===== config.mk =====
export PLATFORM = ihp-sg13g2
export DESIGN_NAME = rf_wb_arbiter
export DESIGN_NICKNAME = d
export VERILOG_FILES = /design/src/rtl/rf_pkg.sv /design/src/rtl/rf_scoreboard.sv /design/src/rtl/rf_wb_arbiter.sv
export SDC_FILE = /design/constraint.sdc
export NUM_CORES = 1
export LEC_CHECK = 0
export ABC_CLOCK_PERIOD_IN_PS = 4900
export BUFFER_PORTS_ARGS = -buffer_cell sg13g2_buf_2
export CAP_MARGIN = 20
export CORE_MARGIN = 25
export CORE_UTILIZATION = 40
export CTS_BUF_LIST = sg13g2_buf_4
export DETAILED_ROUTE_END_ITERATION = 6
export GPL_TIMING_DRIVEN = 0
export PLACE_DENSITY = 0.69
export SETUP_SLACK_MARGIN = 0.05
export SLEW_MARGIN = 20
export SYNTH_ARGS = -nofsm -noshare
export SYNTH_HDL_FRONTEND = slang
export SYNTH_SLANG_ARGS = --single-unit

===== constraint.sdc =====
create_clock -name clk -period 4.9 [get_ports clk]
set_clock_uncertainty 0.05 [all_clocks]
set_input_delay 0.49 -clock clk [delete_from_list [all_inputs] [get_ports clk]]
set_output_delay 0.49 -clock clk [all_outputs]
set_load 0.03 [all_outputs]

===== src/rtl/rf_pkg.sv =====
// Shared constants for the register-file write-back path: default widths,
// requester count/indices and the fixed-priority pick helper.
package rf_pkg;
  localparam int RF_DATA_W  = 32;
  localparam int RF_ADDR_W  = 5;
  localparam int NREQ       = 3;
  localparam int REQ_LOAD   = 0;
  localparam int REQ_MULDIV = 1;
  localparam int REQ_ALU    = 2;

  // Isolates the lowest set bit, so index 0 has highest priority.
  function automatic logic [NREQ-1:0] pick_lowest(input logic [NREQ-1:0] v);
    return v & (~v + NREQ'(1));
  endfunction
endpackage


===== src/rtl/rf_scoreboard.sv =====
// Pending-write scoreboard: one bit per architectural register (r0 excluded),
// raising stall when a source or the issuing destination is still in flight.
module rf_scoreboard
  import rf_pkg::*;
#(
  parameter int ADDR_W = RF_ADDR_W
) (
  input  logic              clk,
  input  logic              rst,
  input  logic              iss_valid,
  input  logic [ADDR_W-1:0] iss_dest,
  input  logic              wr_en,
  input  logic [ADDR_W-1:0] wr_addr,
  input  logic [ADDR_W-1:0] Reg1,
  input  logic [ADDR_W-1:0] Reg2,
  output logic              stall
);
  localparam int NREG = 2 ** ADDR_W;

  logic [NREG-1:0] pending;

  // A new issue to a register outranks a write-back retiring it in the same cycle.
  always_ff @(posedge clk or posedge rst) begin
    if (rst) begin
      pending <= '0;
    end else begin
      pending[0] <= 1'b0;
      for (int j = 1; j < NREG; j++) begin
        if (iss_valid && iss_dest == ADDR_W'(j))
          pending[j] <= 1'b1;
        else if (wr_en && wr_addr == ADDR_W'(j))
          pending[j] <= 1'b0;
      end
    end
  end

  assign stall = pending[Reg1] | pending[Reg2] | (iss_valid & pending[iss_dest]);
endmodule


===== src/rtl/rf_wb_arbiter.sv =====
// Write-back arbiter: grants one of LOAD/MULDIV/ALU per cycle with starvation
// promotion, registers the winning write onto the register-file port.
module rf_wb_arbiter
  import rf_pkg::*;
#(
  parameter int DATA_W       = RF_DATA_W,
  parameter int ADDR_W       = RF_ADDR_W,
  parameter int STARVE_LIMIT = 4
) (
  input  logic                   clk,
  input  logic                   rst,
  input  logic [NREQ-1:0]        req_valid,
  input  logic [NREQ*ADDR_W-1:0] req_addr,
  input  logic [NREQ*DATA_W-1:0] req_data,
  output logic [NREQ-1:0]        req_ready,
  output logic                   RegWre,
  output logic [ADDR_W-1:0]      WriteReg,
  output logic [DATA_W-1:0]      WriteData,
  input  logic                   iss_valid,
  input  logic [ADDR_W-1:0]      iss_dest,
  input  logic [ADDR_W-1:0]      Reg1,
  input  logic [ADDR_W-1:0]      Reg2,
  output logic                   stall
);
  localparam int CNT_W = $clog2(STARVE_LIMIT + 1);

  logic [NREQ-1:0][CNT_W-1:0] wait_cnt;
  logic [NREQ-1:0]            starved;
  logic [NREQ-1:0]            gnt;
  logic                       xfer;
  logic [ADDR_W-1:0]          sel_addr;
  logic [DATA_W-1:0]          sel_data;

  for (genvar i = 0; i < NREQ; i++) begin : g_starve
    assign starved[i] = req_valid[i] && (wait_cnt[i] == CNT_W'(STARVE_LIMIT));
  end

  always_ff @(posedge clk or posedge rst) begin
    if (rst) begin
      wait_cnt <= '0;
    end else begin
      for (int i = 0; i < NREQ; i++) begin
        if (!req_valid[i] || gnt[i])
          wait_cnt[i] <= '0;
        else if (!starved[i])
          wait_cnt[i] <= wait_cnt[i] + CNT_W'(1);
      end
    end
  end

  // Any starved requester preempts base priority; the same index order breaks ties.
  always_comb begin
    gnt = '0;
    if (!rst)
      gnt = (|starved) ? pick_lowest(starved) : pick_lowest(req_valid);
  end

  assign req_ready = gnt;
  assign xfer      = |gnt;

  always_comb begin
    sel_addr = '0;
    sel_data = '0;
    for (int i = 0; i < NREQ; i++) begin
      if (gnt[i]) begin
        sel_addr = req_addr[i*ADDR_W +: ADDR_W];
        sel_data = req_data[i*DATA_W +: DATA_W];
      end
    end
  end

  // Writes to r0 still consume the grant but never reach the register file.
  always_ff @(posedge clk or posedge rst) begin
    if (rst) begin
      RegWre    <= 1'b0;
      WriteReg  <= '0;
      WriteData <= '0;
    end else begin
      RegWre <= xfer && (sel_addr != '0);
      if (xfer) begin
        WriteReg  <= sel_addr;
        WriteData <= sel_data;
      end
    end
  end

  rf_scoreboard #(.ADDR_W(ADDR_W)) u_sb (
    .clk       (clk),
    .rst       (rst),
    .iss_valid (iss_valid),
    .iss_dest  (iss_dest),
    .wr_en     (RegWre),
    .wr_addr   (WriteReg),
    .Reg1      (Reg1),
    .Reg2      (Reg2),
    .stall     (stall)
  );
endmodule


* After elaboration in Yosys (flattened, before gate mapping) *
Index checks and enable logic that the tools add are counted.

cells by class
  mux-type cells = 82
  reductions and logical operators = 106
  add/subtract/negate cells = 5
  bitwise logic cells = 7
  equal/unequal tests = 68
  order comparisons = 3

operators by type and width
  kind                   count
  $eq A5 B5 Y1 const B   32
  $mux W32               3
  $eq A5 B4 Y1 const B   16
  $logic_and A1 B1 Y1    66
  $mux W1                65
  $reduce_bool A2 Y1     31
  $eq A5 B3 Y1 const B   8
  $mux W3                8
  $eq A5 B2 Y1 const B   4
  $lt A5 B6 Y1 const B   3
  $add A3 B1 Y3 const B  5
  $bmux W1 S5            3
  $mux W5                3
  $eq A5 B1 Y1 const B   2
  $eq A3 B3 Y1 const B   3
  $and A3 B3 Y3          2
  $ne A2 B1 Y1 const B   3
  $not A3 Y3             2
  $reduce_or A3 Y1       2
  $reduce_bool A5 Y1     1
  $logic_not A1 Y1       3
  $logic_or A1 B1 Y1     3
  $or A1 B1 Y1           2
  $and A1 B1 Y1          1

storage, ports and cells
  logic and storage cells = 308
  bits of input ports = 132
  register bits = 78
  output and inout bits = 42

* Longest topological paths before layout *
  depth after elaboration = 12
  depth in mapped cells = 9
  depth with buffers taken out = 7

* Hierarchy *
Synthesis repeated with hierarchy kept, for this count alone.

unflattened totals
  cells, all modules = 471
  area total of the unflattened synthesis = 8504.4 µm²

modules (own cells, without submodules)
  module         area each (µm²)  instances  cells each
  rf_wb_arbiter  4621.7           1          267
  rf_scoreboard  3882.7           1          204

* Worst setup path after synthesis *
OpenSTA, ideal clock, no wires.

  path kind = in2reg
  start point = input port rst
  end point = register wait_cnt[4] (netlist name)
  path slack = 2.732 ns
  required time = 4.730 ns
  library setup time = 0.120 ns
  stages on the path = 4
  arrival time = 1.998 ns
  path through = inv_1 -> nand3b_1 -> nand2_1 -> nor2_1

on the way
  longest elaborated chain between the ends = 3

RTL lines
  what                                                      line                 source
  start: declaration                                        rf_wb_arbiter.sv:11  input logic rst,
  $mux W3 (*)                                               rf_wb_arbiter.sv:54  if (!rst)
  $logic_or A1 B1 Y1 (*)                                    rf_wb_arbiter.sv:43  if (!req_valid[i] || gnt[i])
  $ne A2 B1 Y1 (no line) / $mux W3 (equally long branches)  --
  end signal: indexed assignment                            rf_wb_arbiter.sv:46  wait_cnt[i] <= wait_cnt[i] + CNT_W'(1);
  end: declaration                                          rf_wb_arbiter.sv:27  logic [NREQ-1:0][CNT_W-1:0] wait_cnt;

Mark *: on every way between the ends. The rest lies on a longest branch, timed or not.
A chain may end at the register's enable or synchronous reset.

* Worst setup path in the final report *
  start point = input port iss_dest[1]
  end point = output port stall

on the way
  longest elaborated chain between the ends = 4

RTL lines
  what                           line                 source
  start: declaration             rf_wb_arbiter.sv:20  input logic [ADDR_W-1:0] iss_dest,
  $bmux W1 S5                    rf_scoreboard.sv:37  assign stall = pending[Reg1] | pending[Reg2] | (iss_valid & pending[iss_dest]);
  $mux W1 (implied by the code)  rf_scoreboard.sv:37
  $and A1 B1 Y1                  rf_scoreboard.sv:37
  $or A1 B1 Y1                   rf_scoreboard.sv:37
  end: declaration               rf_wb_arbiter.sv:23  output logic stall

No other way between the ends. The select of a mux whose other input is x is not followed.

==> impl_metrics.env <==
export IMPL_status="complete, but fails checks"
export IMPL_violations="max-fanout violations"
export IMPL_fmax_mhz=411
export IMPL_cap_violations=0
export IMPL_ioPinCount=174
export IMPL_die_height_um=199
export IMPL_setup_viol=0
export IMPL_yosysWarningCount=1
export IMPL_drt_iter0_markers=318
export IMPL_synth_cell_types=32
export IMPL_wl_metal2_mm=11.7
export IMPL_slowest_stage="buf_1"
export IMPL_crit_required_ns=4.36
export IMPL_io_buffers=165
export IMPL_drcViolationCount=0
export IMPL_ys_seq_area_share_pct=43.2
export IMPL_fin_util_pct=51.3
export IMPL_ir_drop_mv=2.23
export IMPL_cts_clk_slew_worst_paths_ns=0.05
export IMPL_finalHoldViolations=0
export IMPL_grt_pass1_wl_mm=36.2
export IMPL_wl_metal4_um=742
export IMPL_numCtsBuffers=17
export IMPL_fillers=1226
export IMPL_nets=889
export IMPL_synthCells=532
export IMPL_synth_flop_cell="dfrbpq_1"
export IMPL_drt_wl_total_mm=24.8
export IMPL_numClockSinks=78
export IMPL_placementRows=38
export IMPL_cts_max_path_buffers=2
export IMPL_path_cells="buf_1 > buf_1 > buf_1 > buf_1 > mux2_1 > a221oi_1 > nor4_1 > a21oi_1 > nand4_1 > buf_2"
export IMPL_power_density_nw_per_um2=182
export IMPL_regArea_um2=3820
export IMPL_vias=4811
export IMPL_layout_min_cycle_time_ns=2.43
export IMPL_core_area_um2=21200
export IMPL_cpMostUsedCell="buf_1"
export IMPL_leakagePower_nw=710
export IMPL_ant_nets=0
export IMPL_drv_slew=0
export IMPL_whs_ns=0.263
export IMPL_grtUsageTotal_pct=8.27
export IMPL_diodes=0
export IMPL_wire_per_inst_um=32.7
export IMPL_syn_nets=664
export IMPL_syn_area_um2=8850
export IMPL_worstMarginPinSlew_ns=0.310
export IMPL_hold_class="reg2reg"
export IMPL_cts_tree="built"
export IMPL_fanout_violations=1
export IMPL_start_util_pct=41.7
export IMPL_grt_max_degree=17
export IMPL_syn2layout_area_growth_pct=23.2
export IMPL_crit_path_end_kind="output port"
export IMPL_postCtsSetupBuffers=0
export IMPL_drive_gt1_share_pct=25.4
export IMPL_avgViaCountPerCell=6.36
export IMPL_cts_resized_gates=0
export IMPL_wl_metal3_mm=12.4
export IMPL_crit_path_max_incr_delay_ns=0.21
export IMPL_fin_crit_sh_pct=49.7
export IMPL_clk_latency_ns=0.28
export IMPL_cts_root_buf="buf_4"
export IMPL_grt_ovfl_total=0
export IMPL_taps=0
export IMPL_gp_congestion=0.628
export IMPL_dp_hpwl_mm=21.0
export IMPL_die_area_um2=39500
export IMPL_cts_hold_buf=0
export IMPL_cp_start_kind="primary input"
export IMPL_grt_pass1_vias=5026
export IMPL_ys_seq_elements=78
export IMPL_antenna_found_initial=0
export IMPL_first_pass_iters=4
export IMPL_fin_tns_setup_ns=0
export IMPL_maxSlewHeadroom_pct=87.6
export IMPL_rsz0062_at_grt="false"
export IMPL_crit_path_max_fanout=8
export IMPL_avgSynthCellArea_um2=16.6
export IMPL_htreeDepth=4
export IMPL_die_width_um=199
export IMPL_multiInputGateArea_um2=4370
export IMPL_crit_type="in2out"
export IMPL_worstPathArrival_ns=1.89
==> cell type report <==
type	instances	area share (%)
timing repair buffer	206	16.5
multi-input combinational	374	40.1
sequential	78	35.0
buffer	39	3.94
inverter	41	2.06
clock inverter	2	0.0999
clock buffer	17	2.26
==> report_power, final <==
| part | internal (W) | switching (W) |
|---|---|---|
| clock | 0.000127 | 0.000139 |
| sequential | 0.00110 | 0.000119 |
| combinational | 0.000254 | 0.000251 |
==> metrics by stage <==
stage / instances / total power, W / area (µm²) / setup slack, ns
CTS: 757 / 0.00199 / 10900 / 2.48
detailed placement: 738 / 0.00173 / 10600 / 2.49
global placement: 697 / 0.00170 / 10300 / 2.20
global route: 757 / 0.00208 / 10900 / 2.36
finish: 757 / 0.00199 / 10900 / 2.47
floorplan: 532 / 0.00153 / 8850 / 2.73
==> cells in the mapped netlist, types with 3 or more instances <==
master	n	area [µm²]
nand4_1	8	87.1
dfrbpq_1	78	3820
mux2_1	42	762
nor3_1	6	54.4
and2_1	40	363
mux4_1	16	610
nand3_1	13	118
a22oi_1	38	412
o21ai_1	99	898
xnor2_1	4	58.1
nand2_1	24	174
nand2b_1	8	72.6
or2_1	5	45.4
nor2b_1	26	236
a221oi_1	8	116
nor4_1	5	54.4
buf_16	3	136
a21oi_1	8	72.6
nor2_1	13	94.3
buf_1	32	232
inv_1	40	218
==> layout by cell type, fill, tap and decap left out <==
master    count
and2_1       40
nor3_1        6
nor2b_1      26
a22oi_1      38
buf_4        19
nand3b_1      2
a221oi_1      8
nor2b_2       1
buf_8         1
dfrbpq_1     78
and3_1        1
buf_2       166
a21o_1        2
inv_2         1
xnor2_1       4
nand2_1      24
nand4_1       8
xor2_1        2
a21oi_1       8
mux2_1       42
inv_1        42
and4_1        2
nand2b_1      8
nor2_1       13
or2_1         5
nor4_1        5
nand3_1      13
buf_16        3
mux4_1       16
buf_1        73
o21ai_1      99
nand2_2       1
==> layer usage <==
metal	up-vias	part of all wire, %	track usage [%]
Metal5	-	0	0
Metal2	2240	47	18.4
Metal1	2432	-	-
Metal4	0	3.0	0.124
Metal3	139	50	14.9
==> path summary, 6_finish.rpt <==
check	from	to	slack, ns	depth (start not counted)
max	iss_dest[1]	stall	2.47	10
min	wait_cnt[3]	wait_cnt[3]	0.26	1
max reg2reg	wait_cnt[8]	WriteData[25]	3.06	11
min reg2reg	wait_cnt[3]	wait_cnt[3]	0.26	1
max in group asynchronous	rst	u_sb.pending[13]	3.57	6
min in group asynchronous	rst	WriteReg[4]	0.54	3
==> logic make-up after synthesis <==
kind of cell              Yosys count  share of synthesized area [%]
AOI/OAI and AO/OA                 155                           17.2
and+or+nand+nor                   155                           15.7
buffers and inverters              80                           7.40
DFF                                78                           43.2
muxes                              58                           15.5
xor gates and xnor gates            6                          0.984
==> state kept, by name (all words and copies together), names as in the netlist <==
register,flops
RegWre,1
wait_cnt,9
WriteData,32
u_sb.pending,31
WriteReg,5
==> critical path, delay by kind of cell <==
kind                   cells  cell delay [ns]
muxes                      1             0.21
and+or+nand+nor            2             0.19
AOI/OAI and AO/OA          2             0.23
buffers and inverters      5             0.78
(Power assumes the default switching activity.)
